The PDK used here is ASAP7 with modified .lib files: the timing, capacitance and power values were changed, while the .lef, .gds and wire RC files are unchanged. All results below are for the modified .lib, and differ from what the original PDK gives.

**src/rtl/core_overlap_ctrl_if.sv**
```systemverilog
// Handshake bundle between the core columns, the overlap controller and the
// overlap processor. The controller connects via the slave modport.
interface core_overlap_ctrl_if #(
    parameter int COL_W = 32
);
    logic [3:0]       core_valid_i;
    logic [COL_W-1:0] core_data_0_i;
    logic [COL_W-1:0] core_data_1_i;
    logic [COL_W-1:0] core_data_2_i;
    logic [COL_W-1:0] core_data_3_i;
    logic [3:0]       core_ready_o;
    logic             prsc_en_o;
    logic             prsc_valid_o;
    logic [COL_W-1:0] prsc_data_0_o;
    logic [COL_W-1:0] prsc_data_1_o;
    logic [COL_W-1:0] prsc_data_2_o;
    logic [COL_W-1:0] prsc_data_3_o;
    logic             prsc_valid_i;

    modport slave (
        input  core_valid_i,
        input  core_data_0_i,
        input  core_data_1_i,
        input  core_data_2_i,
        input  core_data_3_i,
        output core_ready_o,
        output prsc_en_o,
        output prsc_valid_o,
        output prsc_data_0_o,
        output prsc_data_1_o,
        output prsc_data_2_o,
        output prsc_data_3_o,
        input  prsc_valid_i
    );

    modport master (
        output core_valid_i,
        output core_data_0_i,
        output core_data_1_i,
        output core_data_2_i,
        output core_data_3_i,
        input  core_ready_o,
        input  prsc_en_o,
        input  prsc_valid_o,
        input  prsc_data_0_o,
        input  prsc_data_1_o,
        input  prsc_data_2_o,
        input  prsc_data_3_o,
        output prsc_valid_i
    );
endinterface

```
**src/rtl/core_overlap_ctrl.sv**
```systemverilog
// Collects one column from each of four cores, issues the set to the overlap
// processor and counts completed columns. OVERLAP_CTRL_TIMEOUT_EN adds a WAIT watchdog.
module core_overlap_ctrl #(
    parameter int PIX_WIDTH          = 8,
    parameter int SIZE_OF_PRSC_INPUT = 4,
    parameter int NUM_COLUMNS        = 8,
    parameter int TIMEOUT_CYCLES     = 16,
    localparam int COL_W             = PIX_WIDTH * SIZE_OF_PRSC_INPUT,
    localparam int CNT_W             = $clog2(NUM_COLUMNS + 1)
) (
    input  logic                  clk_i,
    input  logic                  rst_i,
    input  logic                  start_i,
    core_overlap_ctrl_if.slave    bus,
    output logic                  busy_o,
    output logic                  done_o,
    output logic [CNT_W-1:0]      col_cnt_o,
    output logic                  err_o
);

    typedef enum logic [2:0] {
        S_IDLE    = 3'd0,
        S_COLLECT = 3'd1,
        S_ISSUE   = 3'd2,
        S_WAIT    = 3'd3,
        S_DONE    = 3'd4
    } state_t;

    state_t            state_reg;
    state_t            state_next;
    logic [3:0]        flags_reg;
    logic [3:0]        flags_next;
    logic [COL_W-1:0]  slot_reg [4];
    logic [COL_W-1:0]  core_data [4];
    logic [3:0]        capture;
    logic [CNT_W-1:0]  cnt_reg;
    logic [CNT_W-1:0]  cnt_inc;
    logic              start_ok;
    logic              col_ack;
    logic              last_col;
    logic              timeout;

    assign core_data[0] = bus.core_data_0_i;
    assign core_data[1] = bus.core_data_1_i;
    assign core_data[2] = bus.core_data_2_i;
    assign core_data[3] = bus.core_data_3_i;

    assign start_ok = (state_reg == S_IDLE) && start_i;
    assign col_ack  = (state_reg == S_WAIT) && bus.prsc_valid_i;
    assign cnt_inc  = cnt_reg + 1'b1;
    assign last_col = (cnt_inc == CNT_W'(NUM_COLUMNS));

    // A slot accepts only while collecting and empty, so a full slot never gets overwritten.
    genvar gi;
    generate
        for (gi = 0; gi < 4; gi++) begin : g_capture
            assign capture[gi] = (state_reg == S_COLLECT) && bus.core_valid_i[gi] && !flags_reg[gi];
        end
    endgenerate

    always_comb begin
        flags_next = flags_reg;
        if (start_ok || col_ack) begin
            flags_next = 4'b0000;
        end else begin
            flags_next = flags_reg | capture;
        end
    end

`ifdef OVERLAP_CTRL_TIMEOUT_EN
    localparam int WD_W = $clog2(TIMEOUT_CYCLES + 1);

    logic [WD_W-1:0] wd_reg;
    logic            err_reg;

    assign timeout = (state_reg == S_WAIT) && !bus.prsc_valid_i
                     && (wd_reg == WD_W'(TIMEOUT_CYCLES - 1));

    // Counts WAIT cycles without a result; restarts from zero on every WAIT entry.
    always_ff @(posedge clk_i) begin
        if (rst_i || (state_reg != S_WAIT) || bus.prsc_valid_i) begin
            wd_reg <= '0;
        end else if (!timeout) begin
            wd_reg <= wd_reg + 1'b1;
        end
    end

    always_ff @(posedge clk_i) begin
        if (rst_i || start_ok) begin
            err_reg <= 1'b0;
        end else if (timeout) begin
            err_reg <= 1'b1;
        end
    end

    assign err_o = err_reg;
`else
    assign timeout = 1'b0;
    assign err_o   = 1'b0;
`endif

    always_ff @(posedge clk_i) begin
        if (rst_i) begin
            state_reg <= S_IDLE;
        end else begin
            state_reg <= state_next;
        end
    end

    always_comb begin
        state_next = state_reg;
        case (state_reg)
            S_IDLE:    if (start_i) state_next = S_COLLECT;
            S_COLLECT: if (flags_reg == 4'b1111) state_next = S_ISSUE;
            S_ISSUE:   state_next = S_WAIT;
            S_WAIT: begin
                if (bus.prsc_valid_i) begin
                    state_next = last_col ? S_DONE : S_COLLECT;
                end else if (timeout) begin
                    state_next = S_IDLE;
                end
            end
            S_DONE:    state_next = S_IDLE;
            default:   state_next = S_IDLE;
        endcase
    end

    always_ff @(posedge clk_i) begin
        if (rst_i) begin
            flags_reg <= 4'b0000;
            for (int k = 0; k < 4; k++) begin
                slot_reg[k] <= '0;
            end
        end else begin
            flags_reg <= flags_next;
            for (int k = 0; k < 4; k++) begin
                if (capture[k] && !start_ok) begin
                    slot_reg[k] <= core_data[k];
                end
            end
        end
    end

    // Saturating guard keeps the count from ever passing NUM_COLUMNS.
    always_ff @(posedge clk_i) begin
        if (rst_i || start_ok) begin
            cnt_reg <= '0;
        end else if (col_ack && (cnt_reg < CNT_W'(NUM_COLUMNS))) begin
            cnt_reg <= cnt_inc;
        end
    end

    always_comb begin
        bus.core_ready_o = 4'b0000;
        bus.prsc_en_o    = 1'b0;
        bus.prsc_valid_o = 1'b0;
        busy_o           = 1'b0;
        done_o           = 1'b0;
        if (state_reg == S_COLLECT) bus.core_ready_o = ~flags_reg;
        if (state_reg != S_IDLE) begin
            bus.prsc_en_o = 1'b1;
            busy_o        = 1'b1;
        end
        if (state_reg == S_ISSUE) bus.prsc_valid_o = 1'b1;
        if (state_reg == S_DONE)  done_o = 1'b1;
    end

    assign bus.prsc_data_0_o = slot_reg[0];
    assign bus.prsc_data_1_o = slot_reg[1];
    assign bus.prsc_data_2_o = slot_reg[2];
    assign bus.prsc_data_3_o = slot_reg[3];
    assign col_cnt_o         = cnt_reg;

endmodule

```
**src/flat_wrapper.sv**
```systemverilog
// flat-port wrapper written by rule: the top's interface ports become plain ports
module core_overlap_ctrl_flat 
#(
    parameter int PIX_WIDTH          = 8,
    parameter int SIZE_OF_PRSC_INPUT = 4,
    parameter int NUM_COLUMNS        = 8,
    parameter int TIMEOUT_CYCLES     = 16,
    localparam int COL_W             = PIX_WIDTH * SIZE_OF_PRSC_INPUT,
    localparam int CNT_W             = $clog2(NUM_COLUMNS + 1)
)
  (clk_i, rst_i, start_i, busy_o, done_o, col_cnt_o, err_o, bus_core_valid_i, bus_core_data_0_i, bus_core_data_1_i, bus_core_data_2_i, bus_core_data_3_i, bus_core_ready_o, bus_prsc_en_o, bus_prsc_valid_o, bus_prsc_data_0_o, bus_prsc_data_1_o, bus_prsc_data_2_o, bus_prsc_data_3_o, bus_prsc_valid_i);
  core_overlap_ctrl_if #(.COL_W((PIX_WIDTH * (4)))) bus_i ();
  input  logic clk_i;
  input  logic rst_i;
  input  logic start_i;
  output logic busy_o;
  output logic done_o;
  output logic [CNT_W-1:0] col_cnt_o;
  output logic err_o;
  input wire logic [$bits(bus_i.core_valid_i)-1:0] bus_core_valid_i;
  input wire logic [$bits(bus_i.core_data_0_i)-1:0] bus_core_data_0_i;
  input wire logic [$bits(bus_i.core_data_1_i)-1:0] bus_core_data_1_i;
  input wire logic [$bits(bus_i.core_data_2_i)-1:0] bus_core_data_2_i;
  input wire logic [$bits(bus_i.core_data_3_i)-1:0] bus_core_data_3_i;
  output wire logic [$bits(bus_i.core_ready_o)-1:0] bus_core_ready_o;
  output wire logic [$bits(bus_i.prsc_en_o)-1:0] bus_prsc_en_o;
  output wire logic [$bits(bus_i.prsc_valid_o)-1:0] bus_prsc_valid_o;
  output wire logic [$bits(bus_i.prsc_data_0_o)-1:0] bus_prsc_data_0_o;
  output wire logic [$bits(bus_i.prsc_data_1_o)-1:0] bus_prsc_data_1_o;
  output wire logic [$bits(bus_i.prsc_data_2_o)-1:0] bus_prsc_data_2_o;
  output wire logic [$bits(bus_i.prsc_data_3_o)-1:0] bus_prsc_data_3_o;
  input wire logic [$bits(bus_i.prsc_valid_i)-1:0] bus_prsc_valid_i;
  assign bus_i.core_valid_i = bus_core_valid_i;
  assign bus_i.core_data_0_i = bus_core_data_0_i;
  assign bus_i.core_data_1_i = bus_core_data_1_i;
  assign bus_i.core_data_2_i = bus_core_data_2_i;
  assign bus_i.core_data_3_i = bus_core_data_3_i;
  assign bus_core_ready_o = bus_i.core_ready_o;
  assign bus_prsc_en_o = bus_i.prsc_en_o;
  assign bus_prsc_valid_o = bus_i.prsc_valid_o;
  assign bus_prsc_data_0_o = bus_i.prsc_data_0_o;
  assign bus_prsc_data_1_o = bus_i.prsc_data_1_o;
  assign bus_prsc_data_2_o = bus_i.prsc_data_2_o;
  assign bus_prsc_data_3_o = bus_i.prsc_data_3_o;
  assign bus_i.prsc_valid_i = bus_prsc_valid_i;
  core_overlap_ctrl #(.PIX_WIDTH(PIX_WIDTH), .SIZE_OF_PRSC_INPUT(SIZE_OF_PRSC_INPUT), .NUM_COLUMNS(NUM_COLUMNS), .TIMEOUT_CYCLES(TIMEOUT_CYCLES)) u_core (.clk_i(clk_i), .rst_i(rst_i), .start_i(start_i), .bus(bus_i), .busy_o(busy_o), .done_o(done_o), .col_cnt_o(col_cnt_o), .err_o(err_o));
endmodule
```
**config.mk**
```make
export PLATFORM = asap7
export DESIGN_NAME = core_overlap_ctrl_flat
export DESIGN_NICKNAME = d
export VERILOG_FILES = /design/src/rtl/core_overlap_ctrl_if.sv /design/src/rtl/core_overlap_ctrl.sv /design/src/flat_wrapper.sv
export SDC_FILE = /design/constraint.sdc
export NUM_CORES = 1
export LEC_CHECK = 0
export BUFFER_PORTS_ARGS = -buffer_cell BUFx2_ASAP7_75t_R
export CORE_UTILIZATION = 25
export CORNER = WC
export CTS_CLUSTER_DIAMETER = 20
export CTS_CLUSTER_SIZE = 40
export DETAILED_ROUTE_END_ITERATION = 10
export GPL_ROUTABILITY_DRIVEN = 0
export HOLD_SLACK_MARGIN = 10.0
export SYNTH_ARGS = -nofsm -noshare
export SYNTH_HDL_FRONTEND = slang
export SYNTH_SLANG_ARGS = --single-unit
export WC_NLDM_LIB_FILES = /design/modified/asap7sc7p5t_AO_RVT_SS_nldm_211120.lib /design/modified/asap7sc7p5t_INVBUF_RVT_SS_nldm_220122.lib /design/modified/asap7sc7p5t_OA_RVT_SS_nldm_211120.lib /design/modified/asap7sc7p5t_SIMPLE_RVT_SS_nldm_211120.lib /design/modified/asap7sc7p5t_SEQ_RVT_SS_nldm_220123.lib
```
**constraint.sdc**
```tcl
# times in ps, capacitances in fF
create_clock -name clk_i -period 690 [get_ports clk_i]
set_input_delay 69 -clock clk_i [delete_from_list [all_inputs] [get_ports clk_i]]
set_output_delay 69 -clock clk_i [all_outputs]
set_load 10 [all_outputs]
```
**asap7_excerpts/config.mk**
```make
# Excerpt of asap7/config.mk
# The design's config.mk overrides what is set with ?=.
export DONT_USE_CELLS          = *x1p*_ASAP7* *xp*_ASAP7*
export DONT_USE_CELLS          += SDF* ICG*
export MIN_ROUTING_LAYER       ?= M2
export MIN_CLK_ROUTING_LAYER   ?= M4
export MAX_ROUTING_LAYER       ?= M7
```
**asap7_excerpts/tech.lef**
```lef
# Excerpt of asap7/lef/asap7_tech_1x_201209.lef
LAYER M1
  TYPE ROUTING ;
  DIRECTION VERTICAL ;
  PITCH 0.036 ;
  WIDTH 0.018 ;
END M1
LAYER M2
  TYPE ROUTING ;
  DIRECTION HORIZONTAL ;
  WIDTH 0.018 ;
  PITCH 0.045 0.036 ;
END M2
LAYER M3
  TYPE ROUTING ;
  DIRECTION VERTICAL ;
  PITCH 0.036 ;
  WIDTH 0.018 ;
END M3
LAYER M4
  TYPE ROUTING ;
  DIRECTION HORIZONTAL ;
  PITCH 0.048 ;
  WIDTH 0.024 ;
END M4
LAYER M5
  TYPE ROUTING ;
  DIRECTION VERTICAL ;
  PITCH 0.048 ;
  WIDTH 0.024 ;
END M5
LAYER M6
  TYPE ROUTING ;
  DIRECTION HORIZONTAL ;
  PITCH 0.064 ;
  WIDTH 0.032 ;
END M6
LAYER M7
  TYPE ROUTING ;
  DIRECTION VERTICAL ;
  PITCH 0.064 ;
  WIDTH 0.032 ;
  TYPE ROUTING ;
  DIRECTION VERTICAL ;
END M7
# Excerpt of asap7/lef/asap7sc7p5t_28_R_1x_220121a.lef
SITE asap7sc7p5t
  CLASS CORE ;
  SIZE 0.054 BY 0.270 ;
END asap7sc7p5t
```
**asap7_excerpts/setRC.tcl**
```tcl
# Excerpt of asap7/setRC.tcl
# kohm/um and fF/um, for estimates until the routed wires are extracted.
set_layer_rc -layer M2 -resistance 4.62311E-02 -capacitance 1.84542E-01
set_layer_rc -layer M3 -resistance 3.63251E-02 -capacitance 1.53955E-01
set_layer_rc -layer M4 -resistance 2.03083E-02 -capacitance 1.89434E-01
set_layer_rc -layer M5 -resistance 1.93005E-02 -capacitance 1.71593E-01
set_layer_rc -layer M6 -resistance 1.18619E-02 -capacitance 1.76146E-01
set_layer_rc -layer M7 -resistance 1.25311E-02 -capacitance 1.47030E-01
set_wire_rc -signal -resistance 3.23151E-02 -capacitance 1.73323E-01
set_wire_rc -clock -resistance 5.13971E-02 -capacitance 1.44549E-01
```
**asap7_excerpts/modified/cells.lib**
```liberty
/* modified .lib (not the original values) */
/* An excerpt, not the whole library; the values are the modified ones that the flow read. Cells:
   for some kinds of gate, the type with the most total area after synthesis (run 1). Some cells of
   the worst setup path after layout (run 1) are included. Delay tables are given for some arcs of
   that path, cut to the rows and columns near its slews and loads. Of an arc's conditions, only
   those that set its delay on the path are kept. Further tables are examples, with their first few
   index points only. Units and nominal conditions, the same in each file, are given once.
   Everything else is left out. */
/* /design/modified/asap7sc7p5t_AO_RVT_SS_nldm_211120.lib (modified) */
library (asap7sc7p5t_AO_RVT_SS_nldm_211120) {
  delay_model : table_lookup;
  capacitive_load_unit (1,ff);
  leakage_power_unit : "1pW";
  time_unit : "1ps";
  voltage_unit : "1V";
  nom_voltage : 0.63;
  lu_table_template (delay_template_7x7_x1) {
    variable_1 : input_net_transition;
    variable_2 : total_output_net_capacitance;
  }
  power_lut_template (power_template_7x7_x1) {
    variable_1 : input_transition_time;
    variable_2 : total_output_net_capacitance;
  }
  cell (AO32x1_ASAP7_75t_R) {
    area : 0.11664;
    leakage_power () {
      value : 753.25;
    }
    pin (Y) {
      direction : output;
      function : "(A1 * A2 * A3) + (B1 * B2)";
      timing () {
        related_pin : "A2";
        timing_sense : positive_unate;
        timing_type : combinational;
        when : "(A1 * A3 * B1 * !B2)";
        cell_rise (delay_template_7x7_x1) {
          index_1 ("80, 160, 320");
          index_2 ("0.72, 1.44, 2.88");
          values ( \
            "79.5886, 89.3157, 106.159", \
            "97.6972, 107.876, 124.934", \
            "121.757, 132.821, 150.765" \
          );
        }
      }
      internal_power () {
        related_pin : "B2";
        when : "(!A1 * !A2 * !A3 * B1)";
        rise_power (power_template_7x7_x1) {
          index_1 ("5, 10, 20");
          index_2 ("0.72, 1.44, 2.88");
          values ( \
            "0.0722786, 0.0745088, 0.0767181", \
            "0.0710465, 0.0733696, 0.0755972", \
            "0.0693717, 0.0714447, 0.0736835" \
          );
        }
      }
    }
    pin (A1) {
      direction : input;
      capacitance : 0.350233;
      rise_capacitance : 0.348079;
      fall_capacitance : 0.350233;
    }
    pin (A2) {
      direction : input;
      capacitance : 0.287141;
      rise_capacitance : 0.287141;
      fall_capacitance : 0.285129;
    }
    pin (A3) {
      direction : input;
      capacitance : 0.323365;
      rise_capacitance : 0.323365;
      fall_capacitance : 0.3205;
    }
    pin (B1) {
      direction : input;
      capacitance : 0.311544;
      rise_capacitance : 0.311544;
      fall_capacitance : 0.311368;
    }
    pin (B2) {
      direction : input;
      capacitance : 0.27982;
      rise_capacitance : 0.27982;
      fall_capacitance : 0.276678;
    }
  }
}
/* /design/modified/asap7sc7p5t_INVBUF_RVT_SS_nldm_220122.lib (modified) */
library (asap7sc7p5t_INVBUF_RVT_SS_nldm_211120) {
  lu_table_template (delay_template_7x7_x1) {
    variable_1 : input_net_transition;
    variable_2 : total_output_net_capacitance;
  }
  power_lut_template (power_template_7x7_x1) {
    variable_1 : input_transition_time;
    variable_2 : total_output_net_capacitance;
  }
  cell (BUFx2_ASAP7_75t_R) {
    area : 0.0729;
    leakage_power () {
      value : 905.232;
    }
    pin (Y) {
      direction : output;
      function : "A";
      timing () {
        related_pin : "A";
        timing_sense : positive_unate;
        timing_type : combinational;
        cell_rise (delay_template_7x7_x1) {
          index_1 ("20, 40, 80");
          index_2 ("1.44, 2.88");
          values ( \
            "42.4537, 49.942", \
            "52.1168, 59.6342", \
            "66.5888, 74.3178" \
          );
        }
      }
      internal_power () {
        related_pin : "A";
        rise_power (power_template_7x7_x1) {
          index_1 ("5, 10, 20");
          index_2 ("1.44, 2.88, 5.76");
          values ( \
            "0.12461, 0.130286, 0.134727", \
            "0.122887, 0.128373, 0.132862", \
            "0.119097, 0.123745, 0.128485" \
          );
        }
      }
    }
    pin (A) {
      direction : input;
      capacitance : 0.52676;
      rise_capacitance : 0.52676;
      fall_capacitance : 0.52663;
    }
  }
  cell (BUFx6f_ASAP7_75t_R) {
    area : 0.1458;
    pin (Y) {
      direction : output;
      function : "A";
      timing () {
        related_pin : "A";
        timing_sense : positive_unate;
        timing_type : combinational;
        cell_rise (delay_template_7x7_x1) {
          index_1 ("40, 80, 160");
          index_2 ("23.04, 46.08");
          values ( \
            "79.3287, 114.781", \
            "92.9949, 128.521", \
            "112.387, 147.84" \
          );
        }
      }
    }
    pin (A) {
      direction : input;
      capacitance : 1.16401;
      rise_capacitance : 1.16401;
      fall_capacitance : 1.16274;
    }
  }
  cell (INVx1_ASAP7_75t_R) {
    area : 0.04374;
    leakage_power () {
      value : 664.729;
    }
    pin (Y) {
      direction : output;
      function : "!A";
    }
    pin (A) {
      direction : input;
      capacitance : 0.590341;
      rise_capacitance : 0.590341;
      fall_capacitance : 0.589674;
    }
  }
  cell (INVx2_ASAP7_75t_R) {
    area : 0.05832;
    pin (Y) {
      direction : output;
      function : "!A";
      timing () {
        related_pin : "A";
        timing_sense : negative_unate;
        timing_type : combinational;
        cell_rise (delay_template_7x7_x1) {
          index_1 ("80, 160, 320");
          index_2 ("1.44, 2.88, 5.76");
          values ( \
            "32.3037, 44.609, 62.8521", \
            "42.2847, 59.0323, 84.4219", \
            "54.7313, 77.8554, 113.145" \
          );
        }
      }
    }
    pin (A) {
      direction : input;
      capacitance : 1.13155;
      rise_capacitance : 1.13155;
      fall_capacitance : 1.1298;
    }
  }
}
/* /design/modified/asap7sc7p5t_OA_RVT_SS_nldm_211120.lib (modified) */
library (asap7sc7p5t_OA_RVT_SS_nldm_211120) {
  lu_table_template (delay_template_7x7_x1) {
    variable_1 : input_net_transition;
    variable_2 : total_output_net_capacitance;
  }
  cell (OA211x2_ASAP7_75t_R) {
    area : 0.11664;
    leakage_power () {
      value : 1750.88;
    }
    pin (Y) {
      direction : output;
      function : "(A1 * B * C) + (A2 * B * C)";
      timing () {
        related_pin : "A1";
        timing_sense : positive_unate;
        timing_type : combinational;
        cell_rise (delay_template_7x7_x1) {
          index_1 ("5, 10");
          index_2 ("1.44, 2.88, 5.76");
          values ( \
            "54.8592, 64.3197, 80.1559", \
            "56.871, 66.3084, 82.1637" \
          );
        }
      }
    }
    pin (A1) {
      direction : input;
      capacitance : 0.420842;
      rise_capacitance : 0.41855;
      fall_capacitance : 0.420842;
    }
    pin (A2) {
      direction : input;
      capacitance : 0.447705;
      rise_capacitance : 0.447705;
      fall_capacitance : 0.447286;
    }
    pin (B) {
      direction : input;
      capacitance : 0.339396;
      rise_capacitance : 0.339396;
      fall_capacitance : 0.33474;
    }
    pin (C) {
      direction : input;
      capacitance : 0.348895;
      rise_capacitance : 0.348895;
      fall_capacitance : 0.34249;
    }
  }
}
/* /design/modified/asap7sc7p5t_SIMPLE_RVT_SS_nldm_211120.lib (modified) */
library (asap7sc7p5t_SIMPLE_RVT_SS_nldm_211120) {
  lu_table_template (delay_template_7x7_x1) {
    variable_1 : input_net_transition;
    variable_2 : total_output_net_capacitance;
  }
  cell (AND2x2_ASAP7_75t_R) {
    area : 0.08748;
    leakage_power () {
      value : 2371.38;
    }
    pin (Y) {
      direction : output;
      function : "(A * B)";
      timing () {
        related_pin : "B";
        timing_sense : positive_unate;
        timing_type : combinational;
        cell_rise (delay_template_7x7_x1) {
          index_1 ("40, 80");
          index_2 ("5.76, 11.52, 23.04");
          values ( \
            "55.3389, 74.3881, 111.896", \
            "65.007, 84.1399, 121.604" \
          );
        }
      }
    }
    pin (A) {
      direction : input;
      capacitance : 0.353522;
      rise_capacitance : 0.353522;
      fall_capacitance : 0.345352;
    }
    pin (B) {
      direction : input;
      capacitance : 0.387407;
      rise_capacitance : 0.387012;
      fall_capacitance : 0.387407;
    }
  }
  cell (AND3x4_ASAP7_75t_R) {
    area : 0.20412;
    pin (Y) {
      direction : output;
      function : "(A * B * C)";
      timing () {
        related_pin : "B";
        timing_sense : positive_unate;
        timing_type : combinational;
        cell_rise (delay_template_7x7_x1) {
          index_1 ("20, 40, 80");
          index_2 ("2.88, 5.76, 11.52");
          values ( \
            "43.7297, 50.3555, 61.4632", \
            "48.9343, 55.5344, 66.5824", \
            "57.7837, 64.5416, 75.8236" \
          );
        }
      }
    }
    pin (A) {
      direction : input;
      capacitance : 0.734424;
      rise_capacitance : 0.734056;
      fall_capacitance : 0.734424;
    }
    pin (B) {
      direction : input;
      capacitance : 0.701236;
      rise_capacitance : 0.701236;
      fall_capacitance : 0.675249;
    }
    pin (C) {
      direction : input;
      capacitance : 0.726406;
      rise_capacitance : 0.726406;
      fall_capacitance : 0.698789;
    }
  }
  cell (NOR2x1_ASAP7_75t_R) {
    area : 0.08748;
    leakage_power () {
      value : 689.79;
    }
    pin (Y) {
      direction : output;
      function : "(!A * !B)";
      timing () {
        related_pin : "A";
        timing_sense : negative_unate;
        timing_type : combinational;
        cell_rise (delay_template_7x7_x1) {
          index_1 ("5, 10");
          index_2 ("0.72, 1.44, 2.88");
          values ( \
            "24.8216, 33.0987, 49.4724", \
            "27.7267, 36.0653, 52.5063" \
          );
        }
      }
    }
    pin (A) {
      direction : input;
      capacitance : 0.930803;
      rise_capacitance : 0.903961;
      fall_capacitance : 0.930803;
    }
    pin (B) {
      direction : input;
      capacitance : 0.946097;
      rise_capacitance : 0.946097;
      fall_capacitance : 0.944392;
    }
  }
  cell (OR4x1_ASAP7_75t_R) {
    area : 0.10206;
    leakage_power () {
      value : 506.146;
    }
    pin (Y) {
      direction : output;
      function : "(A) + (B) + (C) + (D)";
      timing () {
        related_pin : "A";
        timing_sense : positive_unate;
        timing_type : combinational;
        cell_rise (delay_template_7x7_x1) {
          index_1 ("5, 10");
          index_2 ("0.72, 1.44, 2.88");
          values ( \
            "28.6131, 35.8563, 49.7324", \
            "31.3946, 38.6391, 52.5909" \
          );
        }
      }
    }
    pin (A) {
      direction : input;
      capacitance : 0.576148;
      rise_capacitance : 0.576148;
      fall_capacitance : 0.573217;
    }
    pin (B) {
      direction : input;
      capacitance : 0.530275;
      rise_capacitance : 0.52362;
      fall_capacitance : 0.530275;
    }
    pin (C) {
      direction : input;
      capacitance : 0.526087;
      rise_capacitance : 0.517865;
      fall_capacitance : 0.526087;
    }
    pin (D) {
      direction : input;
      capacitance : 0.545944;
      rise_capacitance : 0.535903;
      fall_capacitance : 0.545944;
    }
  }
  cell (TIELOx1_ASAP7_75t_R) {
    area : 0.04374;
    leakage_power () {
      value : 1.16192;
    }
    pin (L) {
      direction : output;
      function : "0";
    }
  }
  cell (XNOR2x2_ASAP7_75t_R) {
    area : 0.16038;
    leakage_power () {
      value : 1771.18;
    }
    pin (Y) {
      direction : output;
      function : "(A * B) + (!A * !B)";
      timing () {
        related_pin : "A";
        timing_sense : positive_unate;
        timing_type : combinational;
        when : "B";
        cell_rise (delay_template_7x7_x1) {
          index_1 ("5, 10, 20");
          index_2 ("1.44, 2.88, 5.76");
          values ( \
            "55.4285, 65.6579, 83.3325", \
            "57.7289, 67.9618, 85.6381", \
            "62.2626, 72.4768, 90.1586" \
          );
        }
      }
    }
    pin (A) {
      direction : input;
      capacitance : 0.84806;
      rise_capacitance : 0.847294;
      fall_capacitance : 0.84806;
    }
    pin (B) {
      direction : input;
      capacitance : 0.807264;
      rise_capacitance : 0.807264;
      fall_capacitance : 0.727229;
    }
  }
}
/* /design/modified/asap7sc7p5t_SEQ_RVT_SS_nldm_220123.lib (modified) */
library (asap7sc7p5t_SEQ_RVT_SS_nldm_220123) {
  lu_table_template (delay_template_7x7) {
    variable_1 : input_net_transition;
    variable_2 : total_output_net_capacitance;
  }
  power_lut_template (passive_power_template_7x1) {
    variable_1 : input_transition_time;
  }
  cell (DFFHQNx1_ASAP7_75t_R) {
    area : 0.2916;
    leakage_power () {
      value : 1511.16;
    }
    pin (QN) {
      direction : output;
      function : "IQN";
      timing () {
        related_pin : "CLK";
        timing_sense : non_unate;
        timing_type : rising_edge;
        cell_fall (delay_template_7x7) {
          index_1 ("20, 40, 80");
          index_2 ("2.88, 5.76");
          values ( \
            "115.87, 138.924", \
            "124.135, 147.193", \
            "136.991, 160.047" \
          );
        }
      }
    }
    pin (CLK) {
      direction : input;
      capacitance : 0.334978;
      rise_capacitance : 0.334925;
      fall_capacitance : 0.334978;
      internal_power () {
        when : "(!D * !QN)";
        fall_power (passive_power_template_7x1) {
          index_1 ("5, 10, 20");
          values ( \
            "0.7627, 0.759146, 0.752222" \
          );
        }
      }
    }
    pin (D) {
      direction : input;
      capacitance : 0.393545;
      rise_capacitance : 0.393545;
      fall_capacitance : 0.388993;
    }
    ff (IQN,IQNN) {
      clocked_on : "CLK";
      next_state : "!D";
    }
  }
}
```
The following results are with the modified .lib, not the original.
---- Cells and area after synthesis (run 1), for the excerpt's cell types ----
cells by type
  library cell      count  area of all instances (µm²)
  DFFHQNx1          139    40.532
  AO32x1            129    15.047
  BUFx2             138    10.060
  INVx1             111    4.855
  INVx2             32     1.866
  AND2x2            15     1.312
  BUFx6f            3      0.437
  OR4x1             4      0.408
  OA211x2           3      0.350
  AND3x4            1      0.204
  NOR2x1            2      0.175
  XNOR2x2           1      0.160
  TIELOx1           1      0.044
  other types (12)  57     5.511
  all cells         636    80.963

---- Slew, load and delay along the final worst setup path (run 1) ----
Extracted parasitics: loads include the wires, and delays are computed at the effective capacitance, not at the whole load.
start of the path
  path kind ............................... reg2reg
  launch clock arrival .................... 186.6 ps
arc by arc
  library cell  pins       edges         wire delay to the input (ps)  input transition (ps)  fanout  output load (fF)  cell delay (ps)  arrival at the output (ps)
  DFFHQNx1      CLK -> QN  rise -> fall  0.0                           32.2                   8       4.97              137.5            324.1
  INVx2         A -> Y     fall -> rise  0.2                           93.9                   3       1.63              35.7             360.1
  AND3x4        B -> Y     rise -> rise  0.1                           44.5                   14      8.50              61.2             421.4
  AND2x2        B -> Y     rise -> rise  0.5                           45.8                   33      16.93             91.1             513.0
  BUFx6f        A -> Y     rise -> rise  1.8                           136.1                  53      27.34             101.0            615.8
  AO32x1        A2 -> Y    rise -> rise  25.6                          137.8                  1       0.72              92.6             734.0
  BUFx2         A -> Y     rise -> rise  0.1                           43.8                   1       0.66              49.4             783.5
at the end point
  data arrival time ....................... 783.5 ps
  required time ........................... 849.8 ps
  path slack .............................. 66.3 ps

The following results are with the modified .lib, not the original.
==> summary.md, run 1 <==
| Metric | Value |
|---|---|
| Max-slew headroom | `40.6%` |
| Post-synth top area share | `~50%` |
| Routed Antenna Nets | `0` |
| Wire length on M3 | `1140 µm` |
| # port buffers | `275` |
| First-pass GRT wire length | `approximately 3200 µm` |
| Post-route clock period utilization | `90.4%` |
| Grt total ovfl | `0` |
| DIE WIDTH | `between 15 and 20 µm` |
| Share of layout cells above drive strength 1 | `between 60% and 70%` |
| Mapped Cells | `636` |
| #FFs+latches synth | `139` |
| Reg power frac | `a little under three fifths` |
| Worst Setup End Kind | `flip-flop` |
| Core area | `319 µm²` |
| Initial DRC count | `between 150 and 200` |
| Synth cell types | `25` |
| Die area | `400 µm²` |
| Area grow syn2layout | `55.7%` |
| Post-CTS Repair Setup Buffers | `0` |
| R2R depth | `6` |
| CTS tree | `built` |
| Finished Core Util | `~39%` |
| Hpwl dp | `1360 µm` |
| Clock latency on the worst-skew pair | `about 190 ps` |
| Setup Crit Path Kind | `reg -> reg` |
| Hold path depth | `4` |
| Max_cap viols | `0` |
| Clock Power Share | `27.5%` |
| VDD IR max | `1270 µV` |
| Clock sink count | `139` |
| Worst Tran Pin Value | `190 ps` |
| Beginning of the worst hold path | `rst_i` |
| Vert. Die Dim | `around 20 µm` |
| Vias in the first global route | `6453` |
| WP data required | `850 ps` |
| # fillers | `1451` |
| CP Max Fanout | `53` |
| Remaining DRCs | `0` |
| Hold_ws | `35.6 ps` |
| P per Cell Area | `4850 nW/µm²` |
| Net Sw Frac | `21.2%` |
| M4 WL | `300 µm` |
| NetSw | `between 0.0001 and 0.00015 W` |
| Area of the multi-input gates | `20.0 µm²` |
| Root Driver | `BUFx4` |
| Slew Limit Fails | `0` |
| Clock transition at path regs | `32 ps` |
| Largest net degree at the start of global routing | `54` |
| Gate power share | `between 10% and 20%` |
| Ant. Diodes | `0` |
| Total GRT Usage | `roughly 6.4%` |
| Outcome | `finished, final reports clean` |
| Clock Path Buffers | `2` |
| Vias after detailed routing | `approximately 7.7k` |
| CP startpoint kind | `flip-flop` |
| CP arrival | `784 ps` |
| Worst reg2reg startpoint | `u_core.state_reg[0]` |
| Critical R2R Capture | `u_core.slot_reg[3][1]` |
| Mapped Area | `slightly above 80 µm²` |
| Top cell type by total area after synthesis | `DFFHQNx1` |
| # setup viols final | `0` |
| Num CTS Buffers | `17` |
| WL M2 | `between 700 and 800 µm` |
| Hold endpoint | `u_core.col_cnt_o[0]` |
| Num ports | `around 280` |
| Worst reg2reg setup slack | `66 ps` |
| Wire per inst | `between 1.5 and 2 µm` |
| Setup TNS | `0 ps` |
| Area contributors post-synth | `DFFHQNx1, AO32x1, BUFx2` |
| Post-layout nets | `1299` |
| Max reg flops | `128` |
| Synth Warn # | `1` |
| Mapped Nets | `772` |
| Initial core utilization | `approximately 25%` |
| Post-DR vias/cell | `around 5.9` |
| Power Internal | `0.000481 W` |
| Clock Skew | `11.8 ps` |
| RSZ-0062 raised after global routing | `false` |
| Max Clock Freq | `about 1600 MHz` |
| Syn_area_per_cell | `0.127 µm²` |
| Post-route minimum period | `just over 600 ps` |
| FF/Latch Area | `around 40 µm²` |
| Min-Delay Path Class | `in -> reg` |
| Lkg Pwr | `948 nW` |
| First drt pass iteration count | `4` |
| H-tree depth | `4` |
| Top routing layer in use | `M5` |
| Crit path from | `u_core.state_reg[0]` |
| Rows | `66` |
| Final hold viol count | `0` |
| Register area share after synthesis | `50.1%` |
| Final WL | `2330 µm` |
-- cell families after synthesis --
logic type / after synthesis / synth area share (%)
compound gates: 147 / 21.0
xor+xnor: 1 / 0.198
buf+inv: 318 / 25.2
flops: 139 / 50.1
other cells: 1 / 0.0540
simple gates: 30 / 3.49
-- worst max-delay path: stages, from the launching register on --
cell and delay (ps):
DFFHQNx1 137, INVx2 36, AND3x4 61, AND2x2 91, BUFx6f 101, AO32x1 93
BUFx2 49
-- per-stage QoR --
step | area [µm²] | power (W) | std cells | setup slack (ps)
floorplan | 81.0 | 0.000417 | 636 | 173
global placement | 91.8 | 0.000428 | 875 | 142
detailed placement | 91.8 | 0.000428 | 875 | 138
CTS | 110 | 0.000600 | 1090 | 59.9
global route | 126 | 0.000626 | 1308 | 39.0
finish | 126 | 0.000611 | 1308 | 66.3
-- synth_stat cells --
cell type	number
DFFHQNx1	139
BUFx2	138
AO32x1	129
INVx1	111
BUFx3	32
INVx2	32
AND2x2	15
AO21x1	6
AOI21x1	5
OR4x1	4
AND3x1	3
BUFx6f	3
OA211x2	3
OR3x1	3
NOR2x1	2
OA21x2	2
AND3x4	1
AND5x1	1
AOI211x1	1
BUFx12f	1
BUFx4f	1
OAI21x1	1
OR2x2	1
TIELOx1	1
XNOR2x2	1
-- timing repair --
action / 4_1_cts / 5_1_grt
gates resized for setup: 0 / 0
hold buffers: 183 / 218
endpoints found under the hold margin: 139 / 78
-- cells in the final DEF (no fill, tap or decap), types with 2 or more instances in the layout --
master    Yosys  final
OR3x1         3      3
BUFx6f        3      2
BUFx2       138    683
OA211x2       3      3
AOI21x1       5      5
INVx2        32     32
AND2x2       15     15
DFFHQNx1    139    139
NOR2x1        2      2
BUFx10        0     19
INVx1       111    111
AO21x1        6      6
AO32x1      129    129
OA21x2        2      2
AND3x1        3      3
INVx4         0      2
INVx3         0      3
BUFx3        32      3
BUFx4f        1      2
OR4x1         4      4
-- worst max path at each step --
| stage | endpoint | slack (ps) |
|---|---|---|
| final | u_core.slot_reg[3][1] | 66 |
| after detailed placement | u_core.slot_reg[1][26] | 138 |
| after global placement | u_core.slot_reg[1][11] | 142 |
| after CTS | bus_core_ready_o[1] | 60 |
| after global routing | bus_core_ready_o[2] | 39 |
| after floorplan | u_core.slot_reg[0][0] | 173 |
-- metal layers --
metal	vias to the layer above	track usage (%)
M1	3080	-
M5	0	3.66
M7	-	0
M3	575	11.8
M2	3895	12.2
M6	0	0
M4	175	4.00
-- power by group through the flow --
stage | logic [W] | registers (W) | clock network, W
2_1_floorplan | 0.0000638 | 0.000353 | 0
3_3_place_gp | 0.0000748 | 0.000353 | 0
3_5_place_dp | 0.0000749 | 0.000353 | 0
4_1_cts | 0.0000869 | 0.000341 | 0.000172
5_1_grt | 0.000106 | 0.000341 | 0.000179
6_report | 0.000102 | 0.000341 | 0.000168
-- cell type report --
cell class	count	area share, %
Timing Repair Buffer	683	39.6
Sequential cell	139	32.1
Inverter	143	5.33
Tie cell	1	0.0347
Tap cell	132	3.05
Clock buffer	27	3.67
Multi-Input combinational cell	178	15.9
Clock inverter	5	0.312
Power figures use the tool's default switching activity.
==> inputs of run 2 (changes only) <==
--- a/config.mk
+++ b/config.mk
@@ -6,13 +6,14 @@
 export NUM_CORES = 1
 export LEC_CHECK = 0
 export BUFFER_PORTS_ARGS = -buffer_cell BUFx2_ASAP7_75t_R
-export CORE_UTILIZATION = 25
+export CORE_UTILIZATION = 49
 export CORNER = WC
 export CTS_CLUSTER_DIAMETER = 20
 export CTS_CLUSTER_SIZE = 40
 export DETAILED_ROUTE_END_ITERATION = 10
 export GPL_ROUTABILITY_DRIVEN = 0
 export HOLD_SLACK_MARGIN = 10.0
+export PLACE_DENSITY = 0.82
 export SYNTH_ARGS = -nofsm -noshare
 export SYNTH_HDL_FRONTEND = slang
 export SYNTH_SLANG_ARGS = --single-unit
The following results are with the modified .lib, not the original.
==> run 2 against run 1 <==
Against the previous run: first-iteration DRC count rose by 28%; routed wire length fell by 3.9%; critical path depth fell by 2; clock skew fell by 0.62 ps; setup slack improved by 8.8 ps; hold slack got worse by 20 ps; die area fell by 45%; fmax rose by 1.4%; clock power barely moved; sequential share of layout area rose by 2.9 points; cell area fell by 8.2%; via count fell by 4.2%; critical endpoint is now bus_core_ready_o[1]; largest power group unchanged; highest routed layer unchanged.
==> summary.md, run 2 (synthesis results as in run 1) <==
| Metric | Value |
|---|---|
| Worst Setup End Kind | `output pin` |
| Slew Limit Fails | `0` |
| First-pass GRT wire length | `3110 µm` |
| # setup viols final | `0` |
| Clock Power Share | `27.4%` |
| Max_cap viols | `0` |
| Wire per inst | `1.96 µm` |
| FF/Latch Area | `40.5 µm²` |
| CTS tree | `built` |
| CP arrival | `approximately 550 ps` |
| Clock latency on the worst-skew pair | `184 ps` |
| Gate power share | `15.8%` |
| Worst Tran Pin Value | `around 180 ps` |
| WP buf/inv | `2` |
| Die area | `221 µm²` |
| Commonest non-fill, non-tap cell in the layout | `BUFx2` |
| Initial DRC count | `240` |
| Max Clock Freq | `1630 MHz` |
| Post-DR vias/cell | `around 6.5` |
| Final Non-Filler Cells | `1143` |
| Routed Antenna Nets | `0` |
| Largest net degree at the start of global routing | `57` |
| Num ports | `277` |
| Vert. Die Dim | `14.9 µm` |
| Net Sw Frac | `between 20% and 30%` |
| CP startpoint kind | `flip-flop` |
| Clock Path Buffers | `2` |
| Total GRT Usage | `11.0%` |
| Final WL | `2240 µm` |
| Setup TNS | `0 ps` |
| Area of the multi-input gates | `around 20 µm²` |
| CP Cell Sequence | `INVx2, AND3x4, AND2x2, BUFx2` |
| Hpwl dp | `1250 µm` |
| Vias after detailed routing | `7398` |
| H-tree depth | `4` |
| Cell at the slowest stage of the critical path | `DFFHQNx1` |
| Crit-path leading delay family | `flip-flops` |
| Ant. Diodes | `0` |
| Vias in the first global route | `about 6.5k` |
| Rows | `47` |
| Lkg Pwr | `825 nW` |
| DP Cell Count | `836` |
| VDD IR max | `roughly 1500 µV` |
| NetSw | `around 0.00012 W` |
| # fillers | `685` |
| Hold_ws | `15.8 ps` |
| Clock sink count | `139` |
| CP Max Fanout | `14` |
| Post-layout nets | `1172` |
| # port buffers | `~280` |
| Setup WS post-layout | `75.1 ps` |
| Post-route clock period utilization | `89.1%` |
| First drt pass iteration count | `4` |
| Place WS | `135 ps` |
| Num CTS Buffers | `17` |
| WP data required | `621 ps` |
| Setup Crit Path Kind | `reg -> out` |
| Outcome | `finished, final reports clean` |
| Grt total ovfl | `0` |
| Core area | `between 150 and 200 µm²` |
| Post-CTS Repair Setup Buffers | `0` |
| Commonest non-fill, non-tap cells in the layout | `BUFx2, DFFHQNx1, AO32x1` |
| Share of layout cells above drive strength 1 | `61.3%` |
| Power Internal | `0.000476 W` |
| Initial core utilization | `49.9%` |
| Root Driver | `BUFx4` |
| Min-Delay Path Class | `in -> reg` |
| Clock Skew | `11.2 ps` |
| Max-slew headroom | `between 40% and 50%` |
| Remaining DRCs | `0` |
| Max reg flops | `128` |
| P per Cell Area | `5190 nW/µm²` |
| Clock transition at path regs | `31 ps` |
| Max incr delay on CP | `139 ps` |
| Reg power frac | `56.8%` |
| RSZ-0062 raised after global routing | `false` |
| Area grow syn2layout | `43.0%` |
| Resize count post-CTS | `0` |
| DIE WIDTH | `between 10 and 15 µm` |
| Post-route minimum period | `615 ps` |
| Final hold viol count | `0` |
-- run 2: final timing paths --
check        cells after the start                     end                   start  slack, ps
min reg2reg                      2  u_core.slot_reg[3][11]  u_core.slot_reg[3][11]        131
max reg2reg                      5  u_core.slot_reg[2][27]     u_core.state_reg[0]        105
max                              4     bus_core_ready_o[1]     u_core.state_reg[0]         75
min                              5     u_core.state_reg[2]        bus_prsc_valid_i         16
-- run 2: layout make-up --
type	instances	share of cell area [%]
well taps	94	2.37
tie cells	1	0.0378
multi-input cells	178	17.3
flip-flops and latches	139	35.0
clock inverters	4	0.264
repair buffers	556	35.1
clock buffers	28	4.11
inverters	143	5.81
-- run 2: through the flow --
step / total power [W] / util (%) / area [µm²]
floorplan: 0.000417 / - / 81.0
global placement: 0.000427 / 55.8 / 90.7
detailed placement: 0.000428 / 55.8 / 90.7
CTS: 0.000594 / 66.7 / 108
global route: 0.000612 / 71.3 / 116
finish: 0.000601 / 71.3 / 116
-- run 2: timing repair --
action                                  in CTS  in global routing
hold buffers                               174                101
endpoints found under the setup margin       0                  0
endpoints found under the hold margin      137                 52
-- run 2: metal layers --
metal / GRT usage, % / up-vias / routed length, µm
M1: - / 2826 / -
M2: 21.0 / 3692 / 686
M3: 21.0 / 711 / 1110
M4: 6.54 / 169 / 301
M5: 5.56 / 0 / 142
M6: 0 / 0 / 0
M7: 0 / - / 0
-- run 2: power groups by stage --
stage / Combinational, W / Sequential [W] / Clock [W]
after floorplan: 0.0000638 / 0.000353 / 0
after global placement: 0.0000737 / 0.000353 / 0
after detailed placement: 0.0000740 / 0.000353 / 0
after CTS: 0.0000862 / 0.000341 / 0.000167
after global routing: 0.0000980 / 0.000341 / 0.000173
final: 0.0000950 / 0.000341 / 0.000165
-- run 2: tightest hold or removal path, stage by stage --
cell	delay [ps]
BUFx2	40
INVx1	24
OR3x1	40
OR4x1	37
INVx1	15
==> inputs of run 3 (changes only) <==
--- a/config.mk
+++ b/config.mk
@@ -6,14 +6,16 @@
 export NUM_CORES = 1
 export LEC_CHECK = 0
 export BUFFER_PORTS_ARGS = -buffer_cell BUFx2_ASAP7_75t_R
-export CORE_UTILIZATION = 49
+export CELL_PAD_IN_SITES_DETAIL_PLACEMENT = 0
+export CELL_PAD_IN_SITES_GLOBAL_PLACEMENT = 1
+export CORE_UTILIZATION = 37
 export CORNER = WC
 export CTS_CLUSTER_DIAMETER = 20
 export CTS_CLUSTER_SIZE = 40
 export DETAILED_ROUTE_END_ITERATION = 10
 export GPL_ROUTABILITY_DRIVEN = 0
 export HOLD_SLACK_MARGIN = 10.0
-export PLACE_DENSITY = 0.82
+export PLACE_DENSITY_LB_ADDON = 0.1
 export SYNTH_ARGS = -nofsm -noshare
 export SYNTH_HDL_FRONTEND = slang
 export SYNTH_SLANG_ARGS = --single-unit
The following results are with the modified .lib, not the original.
==> run 3 against run 2 <==
Against the previous run: routed wire length shrank 6.0%; setup slack worse by 3.6 ps; first-iteration DRC count decreased by 32%; hold slack better by 5.3 ps; clock-buffer cell count down 2; die area grew 28%; non-clock buffer count up 20; cell area is 2.1% higher; clock power increased by 12%.
==> summary.md, run 3 (synthesis results as in run 1) <==
| Metric | Value |
|---|---|
| Outcome | `finished, final reports clean` |
| Setup TNS | `0 ps` |
| Area grow syn2layout | `46.0%` |
| Fin area | `118 µm²` |
| Worst Setup End Kind | `output pin` |
| Slew Limit Fails | `0` |
| Worst Tran Pin Value | `between 200 and 300 ps` |
| Hpwl dp | `1410 µm` |
| Clock Skew | `around 11 ps` |
| NetSw | `0.000127 W` |
| Max-slew headroom | `18.7%` |
| Ant. Diodes | `0` |
| Resize count post-CTS | `0` |
| Final Non-Filler Cells | `1177` |
| Vias after detailed routing | `7111` |
| M4 usage | `5.01%` |
| Setup Crit Path Kind | `reg -> out` |
| CP Max Fanout | `14` |
| Clock Power Share | `between 20% and 30%` |
| CTS tree | `built` |
| Vias in the first global route | `around 6.6k` |
| Overall power | `~0.00062 W` |
| Final WL | `roughly 2100 µm` |
| RSZ-0062 raised after global routing | `false` |
| Vert. Die Dim | `16.8 µm` |
| Remaining DRCs | `0` |
| Clock transition at path regs | `34 ps` |
| Max reg flops | `between 100 and 150` |
| DP Cell Count | `850` |
| Place WS | `around 94 ps` |
| Clock Path Buffers | `2` |
| Die area | `282 µm²` |
| VDD IR max | `1700 µV` |
| Post-layout nets | `1192` |
| CP Cell Sequence | `INVx2, AND3x4, AND2x2, BUFx2` |
| Rows | `54` |
| Placed instance area | `91.0 µm²` |
| Power Internal | `between 0.0004 and 0.0005 W` |
| Commonest non-fill, non-tap cells in the layout | `BUFx2, DFFHQNx1, AO32x1` |
| Initial core utilization | `37.7%` |
| Share of layout cells above drive strength 1 | `just over 60%` |
| Root Driver | `BUFx4` |
| Clock sink count | `139` |
| CP startpoint kind | `flip-flop` |
| Grt total ovfl | `0` |
| Total GRT Usage | `8.59%` |
| Wire per inst | `1.79 µm` |
| Post-DR vias/cell | `6.04` |
| Cell at the slowest stage of the critical path | `DFFHQNx1` |
| WP buf/inv | `2` |
| Num ports | `roughly 280` |
| Initial DRC count | `approximately 160` |
| Lkg Pwr | `843 nW` |
| Setup WS post-layout | `71.5 ps` |
| Reg power frac | `54.9%` |
| Max Clock Freq | `1620 MHz` |
| M2 Resource Use GR | `17.1%` |
| Clock latency on the worst-skew pair | `between 150 and 200 ps` |
| Gate power share | `15.3%` |
| Min-Delay Path Class | `in -> reg` |
| Crit-path leading delay family | `flip-flops` |
| Num CTS Buffers | `17` |
| Routed Antenna Nets | `0` |
| Core area | `215 µm²` |
| Final hold viol count | `0` |
| Max_cap viols | `0` |
| Largest net degree at the start of global routing | `53` |
| Commonest non-fill, non-tap cell in the layout | `BUFx2` |
| First drt pass iteration count | `4` |
| CP arrival | `549 ps` |
| # setup viols final | `0` |
| Post-route minimum period | `618 ps` |
| H-tree depth | `4` |
| DIE WIDTH | `16.8 µm` |
| P per Cell Area | `approximately 5200 nW/µm²` |
| Grt M3 use | `between 10% and 20%` |
| # port buffers | `275` |
| First-pass GRT wire length | `3110 µm` |
| WP data required | `621 ps` |
| Net Sw Frac | `about a fifth` |
| Max incr delay on CP | `139 ps` |
| Post-route clock period utilization | `about 90%` |
| GR peak layer | `M2` |
==> run 3: area by class of cell <==
cell class | count | area, µm²
tie | 1 | 0.0437
fill | 1125 | 96.7
tap | 108 | 3.15
multi-input combinational | 178 | 20.0
sequential | 139 | 40.5
timing repair buffer | 576 | 42.1
clock inverter | 6 | 0.510
inverter | 143 | 6.72
clock buffer | 26 | 5.19
==> run 3: what timing repair did <==
action,in CTS,in global routing
hold buffers,178,117
endpoints found under the hold margin,137,69
setup buffers,0,0
==> run 3: worst register-to-register path, stage delays in order (launching register included) <==
cell and delay (ps):
DFFHQNx1 139, INVx2 36, AND3x4 61, AOI21x1 130
BUFx2 128, AO32x1 83
==> run 3: final timing paths <==
path	from	end	slack, ps	depth (start not counted)
setup / recovery	u_core.state_reg[0]	bus_core_ready_o[2]	72	4
setup reg to reg	u_core.state_reg[0]	u_core.slot_reg[1][9]	81	5
hold / removal	bus_core_data_0_i[1]	u_core.slot_reg[0][1]	21	4
hold reg to reg	u_core.slot_reg[2][14]	u_core.slot_reg[2][14]	131	2
==> run 3: power groups by stage <==
stage | Sequential, W | Combinational [W] | Clock [W]
2_1_floorplan | 0.000353 | 0.0000638 | 0
3_3_place_gp | 0.000353 | 0.0000743 | 0
3_5_place_dp | 0.000353 | 0.0000746 | 0
4_1_cts | 0.000341 | 0.0000870 | 0.000188
5_1_grt | 0.000341 | 0.0000990 | 0.000194
6_report | 0.000341 | 0.0000952 | 0.000185
==> run 3: per-layer routing <==
layer	part of all wire (%)	vias to the layer above	routed length, µm
M1	-	2866	-
M2	35	3616	741
M3	47	473	984
M4	12	156	242
M5	6.4	0	134
M6	0	0	0
M7	0	-	0
==> run 3: per-stage QoR <==
stage | hold WS (ps) | utilization, %
2_1_floorplan | 109 | -
3_3_place_gp | 130 | 42.4
3_5_place_dp | 131 | 42.4
4_1_cts | -61.9 | 51.0
5_1_grt | 9.82 | 55.0
6_report | 21.1 | 55.0
